===== src/rtl/iob_gpio_poller.sv =====
`default_nettype none
// ============================================================================
// Module      : iob_gpio_poller
// Description : Autonomous IOb native-bus master for the GPIO peripheral.
//               Periodically reads the input register, reports per-bit
//               rising/falling edges, counts changed polls and mirrors every
//               changed sample to the output register.
// Revision    : 1.0 - initial release
// ============================================================================
module iob_gpio_poller #(
   parameter int DATA_W   = 32,
   parameter int ADDR_W   = 4,
   parameter int IN_ADDR  = 0,
   parameter int OUT_ADDR = 1,
   parameter int PERIOD   = 500000
) (
   input  logic                  clk,
   input  logic                  rst,
   input  logic                  en,
   output logic                  valid,
   output logic [ADDR_W-1:0]     address,
   output logic [DATA_W-1:0]     wdata,
   output logic [DATA_W/8-1:0]   wstrb,
   input  logic [DATA_W-1:0]     rdata,
   input  logic                  ready,
   output logic [DATA_W-1:0]     sample,
   output logic [DATA_W-1:0]     rise,
   output logic [DATA_W-1:0]     fall,
   output logic [15:0]           event_cnt,
   output logic                  busy
);

   localparam int              CNT_W      = (PERIOD > 1) ? $clog2(PERIOD) : 1;
   localparam logic [CNT_W-1:0] CNT_RELOAD = CNT_W'(PERIOD - 1);
   localparam logic [15:0]      EVT_MAX    = 16'hFFFF;

   typedef enum logic [1:0] {
      S_IDLE = 2'd0,
      S_RD   = 2'd1,
      S_WR   = 2'd2
   } state_t;

   state_t                state_q,   state_d;
   logic [CNT_W-1:0]      cnt_q,     cnt_d;
   logic                  primed_q,  primed_d;
   logic [DATA_W-1:0]     sample_q,  sample_d;
   logic [DATA_W-1:0]     rise_q,    rise_d;
   logic [DATA_W-1:0]     fall_q,    fall_d;
   logic [15:0]           evt_q,     evt_d;
   logic                  valid_q,   valid_d;
   logic [ADDR_W-1:0]     address_q, address_d;
   logic [DATA_W-1:0]     wdata_q,   wdata_d;
   logic [DATA_W/8-1:0]   wstrb_q,   wstrb_d;

   // Next-state logic; bus outputs are decoded from the next state so they
   // are registered together with the state and never glitch.
   always_comb begin
      state_d  = state_q;
      cnt_d    = cnt_q;
      primed_d = primed_q;
      sample_d = sample_q;
      rise_d   = '0;
      fall_d   = '0;
      evt_d    = evt_q;

      case (state_q)
         S_IDLE: begin
            if (!en) begin
               cnt_d = CNT_RELOAD;
            end else if (cnt_q != '0) begin
               cnt_d = cnt_q - 1'b1;
            end else begin
               cnt_d   = CNT_RELOAD;
               state_d = S_RD;
            end
         end
         S_RD: begin
            if (ready) begin
               if (!primed_q) begin
                  // First poll only establishes the reference value.
                  sample_d = rdata;
                  primed_d = 1'b1;
                  state_d  = S_WR;
               end else if (rdata != sample_q) begin
                  rise_d   = rdata & ~sample_q;
                  fall_d   = ~rdata & sample_q;
                  sample_d = rdata;
                  if (evt_q != EVT_MAX) begin
                     evt_d = evt_q + 16'd1;
                  end
                  state_d  = S_WR;
               end else begin
                  state_d  = S_IDLE;
               end
            end
         end
         S_WR: begin
            if (ready) begin
               state_d = S_IDLE;
            end
         end
         default: begin
            state_d = S_IDLE;
         end
      endcase

      valid_d   = (state_d != S_IDLE);
      address_d = '0;
      wdata_d   = '0;
      wstrb_d   = '0;
      if (state_d == S_RD) begin
         address_d = ADDR_W'(IN_ADDR);
      end else if (state_d == S_WR) begin
         address_d = ADDR_W'(OUT_ADDR);
         wdata_d   = sample_d;
         wstrb_d   = '1;
      end
   end

   // State and output registers with synchronous reset.
   always_ff @(posedge clk) begin
      if (rst) begin
         state_q   <= S_IDLE;
         cnt_q     <= CNT_RELOAD;
         primed_q  <= 1'b0;
         sample_q  <= '0;
         rise_q    <= '0;
         fall_q    <= '0;
         evt_q     <= '0;
         valid_q   <= 1'b0;
         address_q <= '0;
         wdata_q   <= '0;
         wstrb_q   <= '0;
      end else begin
         state_q   <= state_d;
         cnt_q     <= cnt_d;
         primed_q  <= primed_d;
         sample_q  <= sample_d;
         rise_q    <= rise_d;
         fall_q    <= fall_d;
         evt_q     <= evt_d;
         valid_q   <= valid_d;
         address_q <= address_d;
         wdata_q   <= wdata_d;
         wstrb_q   <= wstrb_d;
      end
   end

   assign valid     = valid_q;
   assign address   = address_q;
   assign wdata     = wdata_q;
   assign wstrb     = wstrb_q;
   assign sample    = sample_q;
   assign rise      = rise_q;
   assign fall      = fall_q;
   assign event_cnt = evt_q;
   // The request flag is high exactly in RD or WR, so it doubles as busy.
   assign busy      = valid_q;

endmodule
`default_nettype wire


===== config.mk =====
export PLATFORM = ihp-sg13g2
export DESIGN_NAME = iob_gpio_poller
export DESIGN_NICKNAME = d
export VERILOG_FILES = /design/src/rtl/iob_gpio_poller.sv
export SDC_FILE = /design/constraint.sdc
export NUM_CORES = 1
export LEC_CHECK = 0
export ABC_AREA = 1
export BUFFER_PORTS_ARGS = -buffer_cell sg13g2_buf_2
export CORE_MARGIN = 35
export CORE_UTILIZATION = 53
export CTS_CLUSTER_SIZE = 8
export DETAILED_ROUTE_END_ITERATION = 12
export PLACE_DENSITY = 0.81
export SETUP_SLACK_MARGIN = 0.02
export SKIP_LAST_GASP = 1
export SLEW_MARGIN = 25
export SYNTH_ARGS = -nofsm -noshare
export SYNTH_HDL_FRONTEND = slang
export SYNTH_SLANG_ARGS = --single-unit

===== constraint.sdc =====
create_clock -name clk -period 2.18 [get_ports clk]
set_input_delay 0.218 -clock clk [delete_from_list [all_inputs] [get_ports clk]]
set_output_delay 0.218 -clock clk [all_outputs]
set_load 0.1 [all_outputs]

==> impl_metrics.json, run 1 <==
{
  "grt_antenna_before_repair": 0,
  "violations": "fanout limit",
  "hold_buffers": 4,
  "io_pins": 190,
  "synth_commonest_cells": "168 x dfrbpq_1, 166 x nor2_1, 73 x inv_1",
  "routed_wl_microns": 31000,
  "ir_drop_mv": 5.19,
  "switchingPower_mw": 1.09,
  "fin_tns_setup_ns": 0,
  "timing.rr.end": "rise[10]",
  "areaGrowthSynthToFinish_pct": 35.9,
  "cts_buffer_depth": 3,
  "initial_core_util": 0.544,
  "h-tree-depth": 5,
  "pwr-share-clk": 0.425,
  "holdPathStages": 3,
  "syn_inst": 724,
  "reg2reg_depth": 11,
  "synth_top_area_share": 0.647,
  "status": "finished with violations",
  "hp-class": "in2reg",
  "first_pass_iters": 4,
  "drv_fanout": 1,
  "critPathArrivalTime_ns": 2.08,
  "routedWlPerCell_microns": 27.0,
  "netlist_top_cells_area": "dfrbpq_1 65%, nor2_1 9.5%, nor2b_1 3.9%, a21oi_1 3.2%, nand2_1 3.1%",
  "syn-cell-area_sq_um": 12700,
  "design.core.area_sq_um": 23400,
  "drcViolationCount": 0,
  "fin_skew_ns": 0.00801,
  "post-cts-setup-buffer-count": 0,
  "yosysMostFrequentCell": "dfrbpq_1",
  "synthDistinctLibCells": 27,
  "drt_iter0_drc": 304,
  "grtUsageTotal": 0.0792,
  "yosys_warnings": 1,
  "grt_setup_unrepaired": "false",
  "leakagePower_nw": 495,
  "dieArea_sq_um": 50600,
  "path_class": "in2reg",
  "finalPower_mw": 7.47,
  "timing.hold.ws_ns": 0.0388,
  "n_antenna_cell": 0,
  "place_hpwl_microns": 25300,
  "p_int_mw": 6.38,
  "hp-start": "rdata[17]",
  "worst-path-max-fanout": 8,
  "nWellTaps": 0,
  "cts_tree": "built",
  "grt_max_degree": 17,
  "row_count": 40,
  "startpoint_type": "primary input",
  "period_share": 0.844,
  "portBuffers": 186,
  "cellPowerDensity_nw_per_um2": 432,
  "hold_viol": 0,
  "die_w_microns": 225,
  "gp_congestion": 0.601,
  "power_frac_seq": 0.556,
  "ys.flop_type": "dfrbpq_1",
  "clk_pin_slew_ns": 0.03,
  "cap_violations": 0,
  "cts_sinks": 168,
  "grt_pass1_wl_microns": 44500,
  "ctsRootBufferMaster": "buf_8",
  "r2r_setup_slack_ns": 0.39,
  "grt.overflow.total": 0,
  "r2r-start": "sample[0]",
  "ys_seq_elements": 168,
  "tightest_slew_ns": 0.280,
  "layout.nets": 1178,
  "min_period_ns": 1.84,
  "setup_viol": 0,
  "die-height_microns": 225,
  "startpoint": "rdata[0]",
  "syn_area_per_cell_sq_um": 17.6,
  "synth_seq_area_share": 0.647,
  "vias_per_cell": 5.02,
  "fmax_ghz": 0.544,
  "pwr-share-comb": 0.020,
  "max_slew_margin": 0.888,
  "cp.required_ns": 2.42,
  "numCtsBuffers": 49,
  "setup.worst_path.end_class": "flip-flop",
  "clock_latency_ns": 0.37,
  "whs_endpoint": "rise[17]",
  "drive_above_1_share": 0.217,
  "postRouteAntennaNets": 0,
  "switching_share": 0.146,
  "cts_repair_resize_count": 0,
  "grt_pass1_vias": 5788,
  "synth_top_cell_by_area": "dfrbpq_1",
  "via_count": 5760,
  "slew_violations": 0
}
-- power by group through the flow --
stage | Combinational, mW | Clock (mW) | Sequential, mW
after floorplan | 0.0888 | 0 | 4.19
after global placement | 0.131 | 0 | 4.19
after detailed placement | 0.133 | 0 | 4.19
after CTS | 0.139 | 3.20 | 4.15
after global routing | 0.163 | 3.35 | 4.15
final | 0.146 | 3.17 | 4.15
-- layer usage --
layer | routed length (microns) | up-vias | track usage
Metal5 | 0 | - | 0
Metal4 | 961 | 0 | 0.00480
Metal3 | 13600 | 129 | 0.127
Metal2 | 16400 | 2527 | 0.191
Metal1 | - | 3104 | -
-- critical path: stages --
cell	delay, ns
dlygate4sd3_1	0.37
buf_2	0.09
nand2_1	0.09
nand4_1	0.21
nor4_1	0.25
nand3_1	0.16
nand2_1	0.09
inv_1	0.06
nand2_1	0.07
buf_1	0.19
buf_1	0.21
nor3_1	0.07
-- per-stage QoR --
stage,setup WS (ns),std cells,area [sq um],utilization
after detailed placement,0.333,1087,15700,0.671
after CTS,0.373,1148,17300,0.740
after floorplan,0.441,893,13900,-
after global routing,0.176,1148,17300,0.740
after global placement,0.383,1087,15700,0.671
final,0.340,1148,17300,0.740
-- cells by family (layout without fill, tap and decap cells) --
group           count (synthesis)  after routing  share of synthesized area
compound gates                 81             81                     0.0625
other cells                     2            171                    0.00114
buf+inv                       111            366                     0.0541
xor+xnor                        5              5                    0.00571
simple gates                  357            357                      0.229
flops                         168            168                      0.647
-- area by class of cell --
| class | count | area [sq um] |
|---|---|---|
| inverter | 73 | 397 |
| multi-input combinational | 443 | 3780 |
| clock inverter | 8 | 43.5 |
| clock buffer | 49 | 1500 |
| fill | 1020 | 6080 |
| sequential | 168 | 8230 |
| tie | 171 | 1240 |
| timing repair buffer | 236 | 2090 |
-- sequential cells by signal, indices dropped and copies added, names as in the netlist --
register / cells
state_q: 2
rise: 32
wdata: 32
wstrb: 1
event_cnt: 16
busy: 1
cnt_q: 19
primed_q: 1
fall: 32
sample: 32
-- cell usage in the layout (no fill, tap or decap), types with 4 or more instances in the layout --
| cell | count |
|---|---|
| a21oi_1 | 45 |
| a21oi_2 | 8 |
| buf_1 | 46 |
| buf_16 | 16 |
| buf_2 | 186 |
| buf_8 | 33 |
| dfrbpq_1 | 168 |
| dlygate4sd3_1 | 4 |
| inv_1 | 81 |
| nand2_1 | 55 |
| nand3_1 | 23 |
| nand4_1 | 10 |
| nor2_1 | 166 |
| nor2b_1 | 55 |
| nor3_1 | 26 |
| nor3_2 | 4 |
| nor4_1 | 10 |
| o21ai_1 | 23 |
| tiehi | 168 |
| xnor2_1 | 4 |
-- how the worst max path moves through the flow --
stage,endpoint,slack [ns],depth (start not counted)
CTS,rise[10],0.37,12
detailed placement,rise[10],0.33,12
global route,rise[10],0.18,14
global placement,fall[24],0.38,13
floorplan,event_cnt[14],0.44,13
finish,rise[10],0.34,12
(Power assumes the default switching activity.)
==> run 2, diff against run 1 <==
- clock period: 2.18 -> 1.73 ns (I/O delays scaled with it)
==> run 2 against run 1 <==
Against the previous run:
- final area rose by 3.5%
- clock power increased by 27%
- first-iteration DRC count rose by 15%
- largest cell class unchanged
- power up 27%
- highest routed layer is now Metal5
- critical path depth decreased by 1
- the run still ends with fanout limit unresolved
- hold slack worse by 0.011 ns
- non-clock buffer count is 31 higher
- critical path type is now reg2reg
- core utilization is 2.6 points higher
- clock skew rose by 0.0052 ns
==> impl_metrics.json, run 2 (synthesis gave the netlist of run 1 again) <==
{
  "fin_tns_setup_ns": 0,
  "min_period_ns": 1.61,
  "setup_viol": 0,
  "power_frac_seq": 0.552,
  "drt_iter0_drc": 351,
  "cap_violations": 0,
  "drcViolationCount": 0,
  "dieArea_sq_um": 50600,
  "drv_fanout": 1,
  "finalPower_mw": 9.47,
  "layout.nets": 1209,
  "cts_buffer_depth": 3,
  "slew_violations": 0,
  "grt_pass1_vias": 5916,
  "violations": "fanout limit",
  "routed_wl_microns": 32300,
  "r2r_setup_slack_ns": 0.12,
  "tightest_slew_ns": 0.283,
  "drt-metal2-wl_microns": 17600,
  "pwr-share-clk": 0.425,
  "initial_core_util": 0.544,
  "vias_per_cell": 5.13,
  "whs_endpoint": "rise[30]",
  "die_w_microns": 225,
  "design.core.area_sq_um": 23400,
  "reg2reg_depth": 11,
  "cp_cell_sequence": "nor2_2, nand4_1, nor3_2, nand4_1, nor3_2, nand3_1, nor3_2, nand3_1, buf_2, nand3_1, a21oi_2",
  "worst-path-max-fanout": 8,
  "num-fill-cells": 948,
  "fin_area_sq_um": 17900,
  "ctsRootBufferMaster": "buf_8",
  "ir_drop_mv": 4.41,
  "via_count": 6048,
  "setup.worst_path.end_class": "flip-flop",
  "clock_latency_ns": 0.38,
  "areaGrowthSynthToFinish_pct": 40.7,
  "cts_sinks": 168,
  "place_hpwl_microns": 25100,
  "max_slew_margin": 0.887,
  "row_count": 40,
  "fmax_ghz": 0.620,
  "final_common_cell": "buf_2",
  "timing.rr.end": "cnt_q[10]",
  "p_int_mw": 8.06,
  "gp_congestion": 0.602,
  "startpoint_type": "flip-flop",
  "h-tree-depth": 5,
  "numCtsBuffers": 49,
  "hp-start": "rdata[30]",
  "grt_antenna_before_repair": 0,
  "period_share": 0.932,
  "nWellTaps": 0,
  "clk_pin_slew_ns": 0.03,
  "grt.overflow.total": 0,
  "grt_pass1_wl_microns": 46000,
  "placed_area_sq_um": 15800,
  "grt_setup_unrepaired": "true",
  "wl_metal4_microns": 1010,
  "hold_viol": 0,
  "die-height_microns": 225,
  "leakagePower_nw": 476,
  "n_antenna_cell": 0,
  "cpPeakStageDelay_ns": 0.19,
  "status": "finished with violations",
  "cp.required_ns": 1.97,
  "grt_max_degree": 17,
  "cp_slowest_cell": "dfrbpq_2",
  "grtUsageTotal": 0.0818,
  "cts_tree": "built",
  "drive_above_1_share": 0.237,
  "io_pins": 190,
  "first_pass_iters": 4,
  "portBuffers": 186,
  "routedWlPerCell_microns": 27.4,
  "cellPowerDensity_nw_per_um2": 530,
  "switchingPower_mw": 1.41,
  "postRouteAntennaNets": 0,
  "pwr-share-comb": 0.023,
  "path_class": "reg2reg",
  "hp-class": "in2reg",
  "final_cell_mix": "193 x buf_2, 168 x tiehi, 165 x nor2_1",
  "fin_skew_ns": 0.0132,
  "metal3_wirelength_microns": 13700,
  "holdPathStages": 3,
  "r2r-start": "cnt_q[0]",
  "critPathArrivalTime_ns": 1.85,
  "switching_share": 0.149
}
[run 2: cell count changes in the layout (fill, tap and decap cells not counted), moves of 2 or more]
cell	before	now
buf_2	186	193
nor4_1	10	5
buf_1	46	44
nor2b_1	55	53
dfrbpq_1	168	161
buf_8	33	40
nor2b_2	0	2
dlygate4sd3_1	4	22
nor4_2	0	5
dfrbpq_2	0	7
[run 2: final cells by class]
cell class                 count  area, sq um  share of cell area
clock inverter                 8         43.5             0.00243
sequential                   168         8240               0.461
inverter                      73          397              0.0222
multi-input combinational    443         3850               0.215
timing repair buffer         267         2610               0.146
clock buffer                  49         1500              0.0841
tie                          171         1240              0.0694
[run 2: layer usage]
metal,up-vias,GRT usage,share of wire
Metal5,-,0,0.000062
Metal4,2,0.00227,0.031
Metal3,179,0.127,0.42
Metal2,2693,0.206,0.54
Metal1,3174,-,-
[run 2: through the flow]
step	util	worst slack (ns)	hold slack, ns	cells
after detailed placement	0.678	0.0633	0.277	1092
after floorplan	-	0.0609	0.231	893
final	0.766	0.117	0.0276	1179
after global routing	0.766	-0.0320	0.0102	1179
after global placement	0.678	0.101	0.274	1092
after CTS	0.760	0.0618	0.00925	1171
[run 2: timing repair]
item	in CTS	in global routing
setup endpoints to repair	0	113
gates resized for setup	0	13
endpoints found under the hold margin	24	0
setup buffers	0	8
hold buffers	22	0
[run 2: critical path, delay by kind of cell (launching register included)]
family	cells	cell delay (ns)
compound gates	1	0.06
buf+inv	1	0.13
flops	1	0.19
simple gates	9	1.11
[run 2: power groups by stage]
stage	combinational (mW)	sequential (mW)	clock, mW
final	0.218	5.23	4.03
after detailed placement	0.166	5.27	0
after floorplan	0.112	5.27	0
after global placement	0.165	5.27	0
after global routing	0.239	5.23	4.22
after CTS	0.201	5.23	4.03
[run 2: worst max-delay path by stage]
stage               slack, ns  cells past startpoint   endpoint      from
global placement         0.10                     13  wdata[21]  rdata[1]
finish                   0.12                     11  cnt_q[10]  cnt_q[0]
detailed placement       0.06                     13    rise[3]  rdata[1]
floorplan                0.06                     11  cnt_q[10]  cnt_q[0]
global route            -0.03                     11  cnt_q[14]  cnt_q[0]
CTS                      0.06                     11  cnt_q[14]  cnt_q[0]
==> run 3, diff against run 2 <==
- ABC_AREA: 1 -> not set
- CORE_UTILIZATION: 53 -> 54
- GPL_TIMING_DRIVEN: not set -> 0
- PLACE_DENSITY: 0.81 -> 0.82
==> run 3 against run 2 <==
Against the previous run:
- the flow finishes with violations (fanout limit, setup timing)
- sequential cell count did not move
- clock-buffer cell count unchanged
- first-iteration DRC count rose by 46%
- non-clock buffer count up 50
- hold slack gained 0.0058 ns
- critical endpoint is now fall[10]
==> impl_metrics.json, run 3 <==
{
  "postRouteAntennaNets": 0,
  "areaGrowthSynthToFinish_pct": 47.2,
  "gp_congestion": 0.585,
  "period_share": 1.04,
  "grt_max_degree": 17,
  "numCtsBuffers": 49,
  "path_class": "reg2reg",
  "row_count": 41,
  "fin_ws_ns": -0.0631,
  "min_period_ns": 1.79,
  "placed_area_sq_um": 16800,
  "vias_per_cell": 5.88,
  "syn_inst": 717,
  "grt_pass1_vias": 6569,
  "first_pass_iters": 5,
  "grt_setup_unrepaired": "true",
  "metal3_wirelength_microns": 17000,
  "clk_pin_slew_ns": 0.03,
  "wl_metal4_microns": 2560,
  "finalPower_mw": 9.59,
  "synth_seq_area_share": 0.602,
  "cpPeakStageDelay_ns": 0.27,
  "cap_violations": 0,
  "leakagePower_nw": 489,
  "synth_compound_area_frac": 0.0438,
  "synth-simple-area-share": 0.228,
  "violations": "fanout limit, setup timing",
  "routed_wl_microns": 41600,
  "drcViolationCount": 0,
  "drt_iter0_drc": 511,
  "synthDistinctLibCells": 39,
  "worst-path-max-fanout": 8,
  "highest_layer": "Metal5",
  "drive_above_1_share": 0.304,
  "via_count": 7109,
  "nWellTaps": 0,
  "yosys-mux-area-fraction": 0.0532,
  "cp.required_ns": 1.98,
  "synth_xor_area_frac": 0.00849,
  "design.core.area_sq_um": 24600,
  "yosysMostFrequentCell": "dfrbpq_1",
  "setup_viol": 98,
  "holdPathStages": 3,
  "synth_top_area_share": 0.602,
  "netlist_top_cells_area": "dfrbpq_1 60%, nor2_1 5.3%, mux2_1 5.2%, nand2b_1 3.4%, nand2_1 2.7%",
  "setup.worst_path.end_class": "flip-flop",
  "fin_area_sq_um": 20100,
  "ir_drop_mv": 7.21,
  "fin_skew_ns": 0.0217,
  "grt.overflow.total": 0,
  "final_common_cell": "buf_2",
  "hp-class": "in2reg",
  "cts_tree": "built",
  "cellPowerDensity_nw_per_um2": 477,
  "cp.depth": 10,
  "hold_viol": 0,
  "layout.nets": 1238,
  "syn-cell-area_sq_um": 13700,
  "grt_antenna_before_repair": 0,
  "initial_core_util": 0.555,
  "max_slew_margin": 0.874,
  "drv_fanout": 1,
  "critPathArrivalTime_ns": 2.05,
  "fmax_ghz": 0.558,
  "ys_seq_elements": 168,
  "slew_violations": 0,
  "tightest_slew_ns": 0.317,
  "path_buf_inv": 4,
  "yosys_warnings": 1,
  "portBuffers": 185,
  "ys.flop_type": "dfrbpq_1",
  "grtUsageTotal": 0.0916,
  "startpoint_type": "flip-flop",
  "grt_pass1_wl_microns": 52600,
  "timing.hold.ws_ns": 0.0334,
  "die-height_microns": 229,
  "synth_top_cell_by_area": "dfrbpq_1",
  "crit_top_cell": "buf_16",
  "final_cell_mix": "194 x buf_2, 168 x tiehi, 165 x dfrbpq_1",
  "cts_sinks": 168,
  "die_w_microns": 229,
  "ctsRootBufferMaster": "buf_8",
  "place_hpwl_microns": 27200,
  "n_antenna_cell": 0,
  "io_pins": 190,
  "dieArea_sq_um": 52500,
  "status": "finished with violations",
  "crit_family": "simple AND/OR/NAND/NOR gates",
  "cts_buffer_depth": 3,
  "clock_latency_ns": 0.38,
  "synth_comb_area_leader": "simple AND/OR/NAND/NOR gates",
  "synth_commonest_cells": "168 x dfrbpq_1, 100 x nor2_1, 51 x nand2_1, 51 x nand2b_1, 39 x mux2_1",
  "routedWlPerCell_microns": 34.4,
  "drt-metal2-wl_microns": 22100,
  "cp_slowest_cell": "nor4_1",
  "h-tree-depth": 5,
  "cp_cell_sequence": "nand2b_1, nand4_1, nor4_1, and4_2, or3_1, buf_8, buf_16, buf_16, buf_1, nor2_1",
  "syn_area_per_cell_sq_um": 19.1,
  "reg2reg_depth": 10
}
## run 3: layout make-up
class | instances | area (sq um)
sequential | 168 | 8240
inverter | 31 | 169
clock buffer | 49 | 1500
timing repair buffer | 265 | 3090
clock inverter | 8 | 43.5
fill | 771 | 4510
buffer | 52 | 978
tie | 171 | 1240
multi-input combinational | 464 | 4860
## run 3: report_power, final
part	internal [mW]	switching, mW
Combinational	0.0996	0.168
Clock	2.76	1.34
Sequential	5.23	0.00215
Total	8.08	1.51
## run 3: cells by family after synthesis
group,after synthesis
AO/OA/AOI/OAI,62
XOR/XNOR,8
buffers and inverters,83
flip-flops,168
multiplexers,40
other,2
AND/OR/NAND/NOR,354
## run 3: final timing paths
path | endpoint | start | slack [ns]
setup reg to reg | fall[10] | sample[30] | -0.06
hold / removal | fall[30] | rdata[30] | 0.03
hold reg to reg | rise[2] | sample[2] | 0.31
setup / recovery | fall[10] | sample[30] | -0.06
## run 3: metrics by stage
stage               setup WS (ns)  std cells  setup TNS, ns   util
floorplan                   0.129        886              0      -
global placement          -0.0413       1071          -1.08  0.673
detailed placement         -0.515       1102         -35.96  0.682
CTS                        0.0206       1192              0  0.772
global route               -0.167       1208         -11.00  0.817
finish                    -0.0631       1208          -2.97  0.817
## run 3: repair_timing
| item | CTS | global route |
|---|---|---|
| hold buffers | 30 | 0 |
| setup buffers | 3 | 16 |
| hold endpoints to repair | 45 | 0 |
| pin swaps | 6 | 28 |
| resized for setup | 34 | 113 |
| setup endpoints to repair | 105 | 84 |
## run 3: per-layer routing
layer | GRT usage | vias to the layer above
Metal5 | 0 | -
Metal4 | 0.00372 | 7
Metal3 | 0.140 | 347
Metal2 | 0.233 | 3432
Metal1 | - | 3323
## run 3: worst reg2reg max path: stages, from the launching register on
cell      delay (ns)
dfrbpq_1        0.25
nand2b_1        0.15
nand4_1         0.24
nor4_1          0.27
and4_2          0.26
or3_1           0.12
buf_8           0.08
buf_16          0.09
buf_16          0.08
buf_1           0.09
nor2_1          0.05
